[config.mk]
export PLATFORM = ihp-sg13g2
export DESIGN_NAME = mdu_ctrl
export DESIGN_NICKNAME = d
export VERILOG_FILES = /design/src/rtl/mdu_ctrl.sv
export SDC_FILE = /design/constraint.sdc
export NUM_CORES = 1
export LEC_CHECK = 0
export ABC_AREA = 1
export BUFFER_PORTS_ARGS = -buffer_cell sg13g2_buf_2
export CAP_MARGIN = 20
export CORE_MARGIN = 22
export CORE_UTILIZATION = 45
export DETAILED_ROUTE_END_ITERATION = 10
export PLACE_DENSITY = 0.66
export REMOVE_ABC_BUFFERS = 1
export SKIP_LAST_GASP = 1
export SLEW_MARGIN = 20
export SYNTH_ARGS = -nofsm -noshare
export SYNTH_HDL_FRONTEND = slang
export SYNTH_SLANG_ARGS = --single-unit
[constraint.sdc]
create_clock -name CLK -period 5.1 [get_ports CLK]
set_input_delay 0.51 -clock CLK [delete_from_list [all_inputs] [get_ports CLK]]
set_output_delay 0.51 -clock CLK [all_outputs]
set_load 0.005 [all_outputs]
[src/rtl/mdu_ctrl.sv]
// mdu_ctrl: multi-cycle multiply/divide controller for the EX stage.
//
// Owns the architectural HI/LO registers. MULT/MULTU run as shift-add
// iterations and DIV/DIVU as restoring-divide iterations, one step per cycle.
// A final FIX cycle applies sign correction and writes HI/LO. The block also
// serves MFHI/MFLO/MTHI/MTLO and stalls the pipeline when an HI/LO access
// arrives while an operation is in flight.
//
// Ports:
//   CLK          rising-edge clock
//   RST          asynchronous active-low reset
//   Ins          instruction in EX
//   issue_valid  Ins/Rdata valid this cycle
//   Rdata1       rs value (multiplicand / dividend / MT source)
//   Rdata2       rt value (multiplier / divisor)
//   stall        combinational; hold EX and earlier stages
//   busy         operation in flight
//   HIreg/LOreg  architectural HI/LO
//   mf_data      combinational MFHI/MFLO result (0 when not serving one)
//   div_zero     one-cycle pulse after a divide by zero completes
//
// Optional feature: define MDU_EARLY_OUT_EN to let multiplies finish as soon
// as the remaining multiplier magnitude is zero (after at least one step).
module mdu_ctrl #(
    parameter int unsigned XLEN = 32,
    parameter int unsigned ITER = 32
) (
    input  logic            CLK,
    input  logic            RST,
    input  logic [31:0]     Ins,
    input  logic            issue_valid,
    input  logic [XLEN-1:0] Rdata1,
    input  logic [XLEN-1:0] Rdata2,
    output logic            stall,
    output logic            busy,
    output logic [XLEN-1:0] HIreg,
    output logic [XLEN-1:0] LOreg,
    output logic [XLEN-1:0] mf_data,
    output logic            div_zero
);
    localparam int unsigned   CW   = $clog2(ITER) + 1;
    localparam logic [CW-1:0] LAST = CW'(ITER - 1);

    typedef enum logic [1:0] {IDLE, MUL, DIV, FIX} state_t;
    state_t state, state_nxt;

    // Decode
    logic [5:0] funct;
    logic       special;
    logic       is_mfhi, is_mthi, is_mflo, is_mtlo, is_mult, is_div, is_mdu;
    logic       signed_op, accept;
    logic       unused_ins;

    assign funct      = Ins[5:0];
    assign special    = issue_valid && (Ins[31:26] == 6'h00);
    assign is_mfhi    = special && (funct == 6'h10);
    assign is_mthi    = special && (funct == 6'h11);
    assign is_mflo    = special && (funct == 6'h12);
    assign is_mtlo    = special && (funct == 6'h13);
    assign is_mult    = special && ((funct == 6'h18) || (funct == 6'h19));
    assign is_div     = special && ((funct == 6'h1A) || (funct == 6'h1B));
    assign is_mdu     = is_mfhi || is_mthi || is_mflo || is_mtlo || is_mult || is_div;
    assign signed_op  = ~funct[0];
    assign unused_ins = ^Ins[25:6];

    assign busy   = (state != IDLE);
    assign stall  = is_mdu && busy;
    assign accept = !busy && (is_mult || is_div);

    // Operand magnitudes for the unsigned iteration core
    logic            a_neg, b_neg;
    logic [XLEN-1:0] mag_a, mag_b;

    assign a_neg = signed_op && Rdata1[XLEN-1];
    assign b_neg = signed_op && Rdata2[XLEN-1];
    assign mag_a = a_neg ? -Rdata1 : Rdata1;
    assign mag_b = b_neg ? -Rdata2 : Rdata2;

    // Iteration state
    logic [CW-1:0]     cnt;
    logic [2*XLEN-1:0] prod, mcand;
    logic [XLEN-1:0]   mplier, rem, quo, divisor, dividend;
    logic              op_div, neg_lo, neg_hi, dz;
    logic              mul_last;

    // Restoring step: shift next dividend bit into the partial remainder and
    // subtract if it fits (no borrow out of the extra top bit).
    logic [XLEN:0] rshift, rdiff;
    assign rshift = {rem, quo[XLEN-1]};
    assign rdiff  = rshift - {1'b0, divisor};

`ifdef MDU_EARLY_OUT_EN
    assign mul_last = (cnt == LAST) || (mplier[XLEN-1:1] == '0);
`else
    assign mul_last = (cnt == LAST);
`endif

    always_ff @(posedge CLK or negedge RST) begin
        if (!RST) state <= IDLE;
        else      state <= state_nxt;
    end

    always_comb begin
        state_nxt = state;
        case (state)
            IDLE:    if (accept) state_nxt = is_div ? DIV : MUL;
            MUL:     if (mul_last) state_nxt = FIX;
            DIV:     if (cnt == LAST) state_nxt = FIX;
            FIX:     state_nxt = IDLE;
            default: state_nxt = IDLE;
        endcase
    end

    always_ff @(posedge CLK or negedge RST) begin
        if (!RST) begin
            cnt      <= '0;
            prod     <= '0;
            mcand    <= '0;
            mplier   <= '0;
            rem      <= '0;
            quo      <= '0;
            divisor  <= '0;
            dividend <= '0;
            op_div   <= 1'b0;
            neg_lo   <= 1'b0;
            neg_hi   <= 1'b0;
            dz       <= 1'b0;
        end else begin
            case (state)
                IDLE: if (accept) begin
                    cnt      <= '0;
                    op_div   <= is_div;
                    neg_lo   <= a_neg ^ b_neg;
                    neg_hi   <= a_neg;
                    dz       <= is_div && (Rdata2 == '0);
                    dividend <= Rdata1;
                    prod     <= '0;
                    mcand    <= {{XLEN{1'b0}}, mag_a};
                    mplier   <= mag_b;
                    rem      <= '0;
                    quo      <= mag_a;
                    divisor  <= mag_b;
                end
                MUL: begin
                    cnt    <= cnt + CW'(1);
                    if (mplier[0]) prod <= prod + mcand;
                    mcand  <= mcand << 1;
                    mplier <= mplier >> 1;
                end
                DIV: begin
                    cnt <= cnt + CW'(1);
                    if (!rdiff[XLEN]) begin
                        rem <= rdiff[XLEN-1:0];
                        quo <= {quo[XLEN-2:0], 1'b1};
                    end else begin
                        rem <= rshift[XLEN-1:0];
                        quo <= {quo[XLEN-2:0], 1'b0};
                    end
                end
                default: ;
            endcase
        end
    end

    // Sign-corrected result presented during FIX
    logic [2*XLEN-1:0] prod_s;
    logic [XLEN-1:0]   res_hi, res_lo;

    always_comb begin
        prod_s = neg_lo ? -prod : prod;
        res_hi = prod_s[2*XLEN-1:XLEN];
        res_lo = prod_s[XLEN-1:0];
        if (op_div) begin
            if (dz) begin
                res_lo = '1;
                res_hi = dividend;
            end else begin
                res_lo = neg_lo ? -quo : quo;
                res_hi = neg_hi ? -rem : rem;
            end
        end
    end

    always_ff @(posedge CLK or negedge RST) begin
        if (!RST) begin
            HIreg    <= '0;
            LOreg    <= '0;
            div_zero <= 1'b0;
        end else begin
            div_zero <= (state == FIX) && op_div && dz;
            if (state == FIX) begin
                HIreg <= res_hi;
                LOreg <= res_lo;
            end else if (!busy) begin
                if (is_mthi) HIreg <= Rdata1;
                if (is_mtlo) LOreg <= Rdata1;
            end
        end
    end

    always_comb begin
        mf_data = '0;
        if (!busy && is_mfhi)      mf_data = HIreg;
        else if (!busy && is_mflo) mf_data = LOreg;
    end
endmodule

==> results of run 1 <==
## logic make-up (layout without fill, tap and decap cells)
logic type / count (synthesis) / in the layout / share of synthesized area
simple gates: 1642 / 1642 / 0.291
mux: 3 / 3 / 0.00119
flops: 365 / 365 / 0.390
compound gates: 851 / 851 / 0.177
xor+xnor: 104 / 104 / 0.0329
buf+inv: 728 / 948 / 0.108
## power by group
| group | internal, mW | total [mW] | switching, mW |
|---|---|---|---|
| combinational | 1.01 | 2.96 | 1.94 |
| clock | 1.64 | 2.54 | 0.895 |
| sequential | 4.79 | 5.25 | 0.460 |
## cell usage in the layout (no fill, tap or decap), types with 14 or more instances in the layout
cell             netlist  routed
sg13g2_nand3b_1       66      66
sg13g2_xnor2_1        89      89
sg13g2_nor3_1         32      32
sg13g2_xor2_1         15      15
sg13g2_inv_1         440     440
sg13g2_nand2_2        14      14
sg13g2_a21oi_1       297     297
sg13g2_nand2_1       718     718
sg13g2_nor2_2         27      27
sg13g2_a21o_1         28      28
sg13g2_buf_2           8     178
sg13g2_nand2b_1       66      66
sg13g2_buf_16          1      57
sg13g2_nor2b_1        44      44
sg13g2_a22oi_1       145     145
sg13g2_o21ai_1       371     371
sg13g2_buf_1         246     265
sg13g2_nor2_1        370     370
sg13g2_nand4_1        21      21
sg13g2_dfrbpq_1      365     365
sg13g2_nand3_1       249     249
## worst register-to-register path: cells and delay by family, from the launching register on
kind	cells	stage delay, ps
AO/OA/AOI/OAI	1	170
buffers and inverters	2	200
flip-flops	1	210
AND/OR/NAND/NOR	33	3800
## state kept, by name, indices dropped and copies added, names as in the netlist
signal / flops
HIreg: 32
divisor: 32
cnt: 6
rem: 32
neg_lo: 1
LOreg: 32
dividend: 32
dz: 1
quo: 32
state: 2
op_div: 1
neg_hi: 1
prod: 64
mplier: 32
mcand: 64
div_zero: 1
## worst min path at each step
stage | endpoint | slack [ps]
5_1_grt | cnt[2]$_DFFE_PN0P_ | 310
3_3_place_gp | dividend[0]$_DFFE_PN0P_ | 280
4_1_cts | cnt[2]$_DFFE_PN0P_ | 300
3_5_place_dp | cnt[2]$_DFFE_PN0P_ | 290
2_1_floorplan | dividend[0]$_DFFE_PN0P_ | 270
6_report | cnt[3]$_DFFE_PN0P_ | 290
## layout make-up
class	instances	area [um2]
timing repair buffer	444	3550
inverter	446	2450
clock buffer	58	2610
multi-input combinational	2600	23000
fill	6185	51700
sequential	365	17900
## per-stage QoR
step | power (mW) | setup slack (ps) | hold WS, ps | cells
global placement | 8.15 | 579 | 282 | 3854
detailed placement | 8.19 | 491 | 291 | 3854
finish | 10.7 | 598 | 294 | 3913
floorplan | 7.01 | -311 | 268 | 3411
CTS | 10.7 | 468 | 297 | 3912
global route | 11.3 | 180 | 310 | 3913
## layer usage
metal   track usage  up-vias  routed length, um
Metal3        0.187      679              53200
Metal2        0.255    11200              55300
Metal5            0        -                 39
Metal1            -    12700                  -
Metal4      0.00167        4               4530
==> results.yml, run 1 <==
die:
  design.core.area_mm2: 0.101
  dieArea_mm2: 0.132
  well_tap_count: 0
  die_height_um: 363
  die-width_um: 363
  placement_rows: 84
  design.portCount: 198
  initial_core_util: 0.453
clock_tree:
  ctsRootBufferMaster: "sg13g2_buf_16"
  cts_tree: "done"
  worstSkewPairLatency_ps: 290
  cts_sinks: 365
  htree_num_levels: 3
  post-cts-setup-buffer-count: 0
  cts_max_path_buffers: 3
  clk_pin_slew_worst_paths_ps: 30
  number_of_buffers_created_by_cts: 55
  postCtsHoldBufs: 0
  cts_repair_resize_count: 0
sta:
  tcrit_tclk_final: 0.883
  tightest_slew_ps: 773
  timing.clock.skew_ps: 7.07
  pins_over_their_fanout_limit: 0
  setup_total_negative_slack_ps: 0
  final-max-slew-violation-count: 0
  achievable-frequency_mhz: 222
  setup_viol_count_final: 0
  finalCriticalPeriod_ps: 4500
  final_hold_viols: 0
  maxSlewHeadroom: 0.692
  rsz0062_at_grt: "no"
drt:
  wirelength_um: 113000
  ant_nets: 0
  detail_route.drc_violations: 0
  number_of_vias_after_detailed_routing: 24600
  firstDrtPassIters: 5
  drt-wirelength-per-cell_um: 28.9
  drt-initial-drc-count: 1300
  detail_route.vias_per_cell: 6.28
place:
  gpl.final_weighted_congestion: 0.551
  place_hpwl_um: 92300
  dpl_cell_area_mm2: 0.0469
  io_buffer_count: 177
yosys:
  yosys_warnings: 1
  synthMostInstantiatedCell: "sg13g2_nand2_1"
  avg_cell_area_syn_um2: 12.4
  part_of_the_yosys_area_used_for_sequential_elements: 0.390
  ys_seq_elements: 365
  synth_area_mm2: 0.0459
  cell_type_with_the_largest_total_area_after_synthesis: "sg13g2_dfrbpq_1"
  post_synthesis_cell_count: 3693
  synth.cells.most_frequent: "sg13g2_nand2_1 (718), sg13g2_inv_1 (440), sg13g2_o21ai_1 (371)"
  post_synth_num_cell_types: 34
  synth_top_area_share: 0.390
  dominantRegCellSynth: "sg13g2_dfrbpq_1"
  post_synth_main_area_contributors: "sg13g2_dfrbpq_1 (39%), sg13g2_nand2_1 (11%), sg13g2_o21ai_1 (7.3%)"
global_routing:
  grt_overflow: 0
  antenna_found_initial: 0
  grt_start_max_net_pins: 9
  grt_pass1_wl_um: 168000
  grt_pass1_vias: 23800
  grtUsageTotal: 0.109
setup_path:
  worst-endpoint-arrival_ps: 4670
  crit_top_cell: "sg13g2_nor2_2"
  critPathCaptureType: "flop"
  crit_path_end: "HIreg[28]$_DFFE_PN0P_"
  r2r_end: "HIreg[28]$_DFFE_PN0P_"
  crit_buf_inv: 2
  slowest_delay_ps: 260
  timing_worst_setup_path_type: "flop to flop"
  reg2regPathDepth: 36
  setup.worst_path.start_class: "flop"
  crit_required_ps: 5270
  crit-reg2reg-launch: "prod[0]$_DFFE_PN0P_"
  critPathMaxFanout: 5
  setup.reg_to_reg.worst_slack_ps: 600
  cp_top_family: "simple AND/OR/NAND/NOR gates"
  worstSetupStartpoint: "prod[0]$_DFFE_PN0P_"
  crit_slowest_cell: "sg13g2_nand3_1"
  critical_path_depth: 36
pwr:
  vdd_ir_drop_max_v: 0.0113
  static-leakage-power_nw: 3430
  powerDensity_mw_per_mm2: 217
run:
  drv.max_cap_violation_count: 0
worst_hold_path:
  min_from: "cnt[3]$_DFFE_PN0P_"
  worst_hold_stages: 2
  hold_path.class: "flop to flop"
cells_and_area:
  fraction_of_the_core_area_covered_by_cells_at_the_end_of_the_flow: 0.490
  area_growth_syn_to_layout_pct: 8.04
  finalNetCount: 4011
  antenna_cells_inserted: 0
  final_layout_size_suffix_gt1_frac: 0.0739
  final_area_mm2: 0.0495
outcome:
  outcome: "completed"
Power figures use the tool's default switching activity.
==> inputs of run 2 (changes only) <==
--- a/config.mk
+++ b/config.mk
@@ -8,13 +8,13 @@
 export ABC_AREA = 1
 export BUFFER_PORTS_ARGS = -buffer_cell sg13g2_buf_2
 export CAP_MARGIN = 20
-export CORE_MARGIN = 22
-export CORE_UTILIZATION = 45
+export CORE_MARGIN = 25
+export CORE_UTILIZATION = 35
 export DETAILED_ROUTE_END_ITERATION = 10
-export PLACE_DENSITY = 0.66
+export PLACE_DENSITY = 0.54
 export REMOVE_ABC_BUFFERS = 1
 export SKIP_LAST_GASP = 1
-export SLEW_MARGIN = 20
+export SLEW_MARGIN = 15
 export SYNTH_ARGS = -nofsm -noshare
 export SYNTH_HDL_FRONTEND = slang
 export SYNTH_SLANG_ARGS = --single-unit
==> results.yml, run 2 (same netlist as run 1, synthesis figures left out) <==
sta:
  final_hold_viols: 0
  maxSlewHeadroom: 0.746
  final-max-slew-violation-count: 0
  achievable-frequency_mhz: 216
  rsz0062_at_grt: "no"
  setup_viol_count_final: 0
  timing.clock.skew_ps: 8.92
  tcrit_tclk_final: 0.908
  final.hold.worst_slack_ps: 294
  finalCriticalPeriod_ps: 4630
  tightest_slew_ps: 636
  pins_over_their_fanout_limit: 0
setup_path:
  crit_required_ps: 5280
  crit_slowest_cell: "sg13g2_nand4_1"
  setup.worst_path.start_class: "flop"
  worst-endpoint-arrival_ps: 4810
  critical_path_depth: 35
  critPathMaxFanout: 5
  critPathCaptureType: "flop"
  slowest_delay_ps: 280
  cp_top_family: "simple AND/OR/NAND/NOR gates"
  crit_top_cell: "sg13g2_nor2_2"
  timing_worst_setup_path_type: "flop to flop"
  crit_buf_inv: 2
  reg2regPathDepth: 35
drt:
  detail_route.drc_violations: 0
  firstDrtPassIters: 4
  detail_route.vias_per_cell: 6.15
  number_of_vias_after_detailed_routing: 24100
  ant_nets: 0
  drt-wirelength-per-cell_um: 30.7
  drt-initial-drc-count: 1155
  wirelength_um: 120000
cells_and_area:
  layout_top_registers: "mcand x64, prod x64"
  finalNetCount: 4016
  final_layout_size_suffix_gt1_frac: 0.0743
  fraction_of_the_core_area_covered_by_cells_at_the_end_of_the_flow: 0.382
  antenna_cells_inserted: 0
  sequential_cell_area_mm2: 0.0179
  most_common_library_cell_in_the_layout_ignoring_fill_and_taps: "sg13g2_nand2_1"
  final_area_mm2: 0.0496
  multi_input_gate_area_in_the_final_layout_mm2: 0.0230
  mostFrequentLayoutCells: "sg13g2_nand2_1 (718), sg13g2_inv_1 (440), sg13g2_o21ai_1 (371)"
  stdcell_count: 3918
  area_growth_syn_to_layout_pct: 8.12
  fill_cells: 8564
die:
  die-width_um: 412
  dieArea_mm2: 0.170
  design.portCount: 198
  die_height_um: 412
  well_tap_count: 0
  initial_core_util: 0.353
  placement_rows: 95
  design.core.area_mm2: 0.130
global_routing:
  grt_start_max_net_pins: 9
  grt_overflow: 0
  grt_pass1_vias: 24000
  antenna_found_initial: 0
  grt_pass1_wl_um: 177000
  grtUsageTotal: 0.0901
clock_tree:
  postCtsHoldBufs: 0
  post-cts-setup-buffer-count: 0
  number_of_buffers_created_by_cts: 55
  clk_pin_slew_worst_paths_ps: 30
  worstSkewPairLatency_ps: 300
  cts_sinks: 365
  cts_tree: "done"
  cts_max_path_buffers: 3
  ctsRootBufferMaster: "sg13g2_buf_16"
  cts_repair_resize_count: 0
  htree_num_levels: 3
place:
  gpl.final_weighted_congestion: 0.528
  dpl_cell_area_mm2: 0.0470
  numPlacedInstances: 3860
  io_buffer_count: 177
  place_hpwl_um: 98900
run:
  drv.max_cap_violation_count: 0
pwr:
  power_mw: 10.8
  vdd_ir_drop_max_v: 0.00895
  powerDensity_mw_per_mm2: 218
  static-leakage-power_nw: 5190
worst_hold_path:
  hold_path.class: "flop to flop"
  worst_hold_stages: 2
outcome:
  outcome: "completed"
-- run 2: cell count changes in the layout (fill, tap and decap cells not counted) --
cell	previous run	this run
sg13g2_buf_1	265	268
sg13g2_buf_2	178	180
-- run 2: where the power goes --
group	total [mW]	switching, mW	internal [mW]
combinational	2.98	1.97	1.02
sequential	5.25	0.457	4.79
clock	2.56	0.915	1.64
-- run 2: worst min-delay path, stage by stage (launching register included) --
cell,delay [ps]
sg13g2_dfrbpq_1,160
sg13g2_inv_1,40
sg13g2_a21oi_1,60
-- run 2: metrics by stage --
stage	TNS, ps	worst slack, ps
detailed placement	0	557
global placement	0	633
CTS	0	543
finish	0	470
floorplan	-2350	-311
global route	0	34.0
-- run 2: path summary, 6_finish.rpt --
kind | endpoint | startpoint | slack (ps)
worst min register to register | cnt[3]$_DFFE_PN0P_ | cnt[3]$_DFFE_PN0P_ | 290
max in group asynchronous | LOreg[30]$_DFFE_PN0P_ | RST | 3250
min in group asynchronous | LOreg[3]$_DFFE_PN0P_ | RST | 470
worst max-delay path | HIreg[30]$_DFFE_PN0P_ | prod[1]$_DFFE_PN0P_ | 470
worst min-delay path | cnt[3]$_DFFE_PN0P_ | cnt[3]$_DFFE_PN0P_ | 290
worst max register to register | HIreg[30]$_DFFE_PN0P_ | prod[1]$_DFFE_PN0P_ | 470
-- run 2: per-layer routing --
layer	vias to the layer above	share of wire	global-route usage	wire, um
Metal3	412	0.49	0.162	58900
Metal4	0	0.025	0.00194	3060
Metal2	10900	0.48	0.199	58300
Metal5	-	0	0	0
Metal1	12700	-	-	-
-- run 2: final cells by class --
type                    instances  share of cell area
inverters                     446              0.0495
repair buffers                449              0.0725
multi-input cells            2600               0.465
flip-flops and latches        365               0.361
clock buffers                  58              0.0526
==> inputs of run 3 (changes only) <==
--- a/config.mk
+++ b/config.mk
@@ -8,10 +8,12 @@
 export ABC_AREA = 1
 export BUFFER_PORTS_ARGS = -buffer_cell sg13g2_buf_2
 export CAP_MARGIN = 20
+export CELL_PAD_IN_SITES_DETAIL_PLACEMENT = 2
+export CELL_PAD_IN_SITES_GLOBAL_PLACEMENT = 2
 export CORE_MARGIN = 25
 export CORE_UTILIZATION = 35
 export DETAILED_ROUTE_END_ITERATION = 10
-export PLACE_DENSITY = 0.54
+export PLACE_DENSITY = 0.8
 export REMOVE_ABC_BUFFERS = 1
 export SKIP_LAST_GASP = 1
 export SLEW_MARGIN = 15
==> results.yml, run 3 (same netlist as run 1, synthesis figures left out) <==
die:
  design.core.area_mm2: 0.130
  design.portCount: 198
  placement_rows: 95
  initial_core_util: 0.353
  die_height_um: 412
  well_tap_count: 0
  dieArea_mm2: 0.170
  die-width_um: 412
clock_tree:
  worstSkewPairLatency_ps: 300
  cts_sinks: 365
  cts_repair_resize_count: 0
  cts_max_path_buffers: 3
  htree_num_levels: 3
  clk_pin_slew_worst_paths_ps: 30
  number_of_buffers_created_by_cts: 55
  cts_tree: "done"
  post-cts-setup-buffer-count: 0
  ctsRootBufferMaster: "sg13g2_buf_16"
  postCtsHoldBufs: 0
global_routing:
  grt_start_max_net_pins: 9
  antenna_found_initial: 0
  grt_pass1_wl_um: 203000
  grt_pass1_vias: 26400
  grt_overflow: 0
  grtUsageTotal: 0.103
setup_path:
  critPathCaptureType: "flop"
  crit_required_ps: 5270
  worst-endpoint-arrival_ps: 4860
  critPathMaxFanout: 5
  setup.reg_to_reg.worst_slack_ps: 410
  crit_slowest_cell: "sg13g2_nand3_1"
  timing_worst_setup_path_type: "flop to flop"
  crit_top_cell: "sg13g2_nor2_2"
  setup.worst_path.start_class: "flop"
  slowest_delay_ps: 270
cells_and_area:
  antenna_cells_inserted: 0
  layout_top_registers: "mcand x64, prod x64"
  most_common_library_cell_in_the_layout_ignoring_fill_and_taps: "sg13g2_nand2_1"
  final_layout_size_suffix_gt1_frac: 0.0746
  sequential_cell_area_mm2: 0.0179
  finalNetCount: 4013
  mostFrequentLayoutCells: "sg13g2_nand2_1 (718), sg13g2_inv_1 (440), sg13g2_o21ai_1 (371)"
  area_growth_syn_to_layout_pct: 8.08
  multi_input_gate_area_in_the_final_layout_mm2: 0.0230
  fill_cells: 9222
sta:
  final-max-slew-violation-count: 0
  pins_over_their_fanout_limit: 0
  maxSlewHeadroom: 0.710
  setup_viol_count_final: 0
  finalCriticalPeriod_ps: 4690
  tightest_slew_ps: 727
  final.hold.worst_slack_ps: 295
  tcrit_tclk_final: 0.920
  achievable-frequency_mhz: 213
  timing.clock.skew_ps: 7.03
  final_hold_viols: 0
  finalWorstSetupSlack_ps: 408
run:
  drv.max_cap_violation_count: 0
worst_hold_path:
  hold_path.class: "flop to flop"
drt:
  drt-initial-drc-count: 1320
  number_of_vias_after_detailed_routing: 25000
  ant_nets: 0
  firstDrtPassIters: 5
  detail_route.vias_per_cell: 6.38
  drt-wirelength-per-cell_um: 35.1
  detail_route.drc_violations: 0
  wirelength_um: 137000
place:
  preCtsSetupSlack_ps: 230
  gpl.final_weighted_congestion: 0.522
  io_buffer_count: 177
  place_hpwl_um: 112000
pwr:
  static-leakage-power_nw: 5100
  powerDensity_mw_per_mm2: 222
  power_mw: 11.0
  vdd_ir_drop_max_v: 0.00645
outcome:
  outcome: "completed"
run 3: changes by cell type in the layout (fill, tap and decap cells not counted):
cell and delta:
sg13g2_buf_2 +1, sg13g2_buf_1 -4
run 3: area by class of cell:
type / instances / area share
inverters: 446 / 0.0495
clock buffers: 58 / 0.0526
flip-flops and latches: 365 / 0.361
repair buffers: 446 / 0.0721
multi-input cells: 2600 / 0.465
run 3: worst paths after layout:
check                                   startpoint                       to  cells past startpoint
max                            prod[1]$_DFFE_PN0P_    HIreg[30]$_DFFE_PN0P_                     36
min reg2reg                dividend[0]$_DFFE_PN0P_  dividend[0]$_DFFE_PN0P_                      2
min in group asynchronous                      RST     HIreg[4]$_DFFE_PN0P_                      1
min                        dividend[0]$_DFFE_PN0P_  dividend[0]$_DFFE_PN0P_                      2
max reg2reg                    prod[1]$_DFFE_PN0P_    HIreg[30]$_DFFE_PN0P_                     36
max in group asynchronous                      RST           dz$_DFFE_PN0P_                      6
run 3: critical path: cells and delay by family (launching register included):
family	cells	cell delay, ps
buffers and inverters	3	330
DFF	1	210
AOI/OAI and AO/OA	2	330
and+or+nand+nor	30	3530
xor gates and xnor gates	1	150
run 3: power by group:
part           total, mW  internal, mW  switching [mW]
Clock               2.57          1.64           0.929
Combinational       3.15          1.01            2.14
Sequential          5.27          4.79           0.478
run 3: per-stage QoR:
stage | cells | cell area (um2) | util | TNS [ps]
CTS | 3912 | 49500 | 0.382 | 0
detailed placement | 3854 | 46900 | 0.362 | 0
finish | 3915 | 49600 | 0.382 | 0
floorplan | 3411 | 43400 | - | -2350
global placement | 3854 | 46900 | 0.362 | 0
global route | 3915 | 49600 | 0.382 | -7.74
run 3: per-layer routing:
metal | up-vias | routed length, um | GRT usage
Metal5 | - | 22 | 0
Metal4 | 4 | 3100 | 0.00118
Metal3 | 400 | 63400 | 0.171
Metal2 | 11800 | 70800 | 0.245
Metal1 | 12700 | - | -
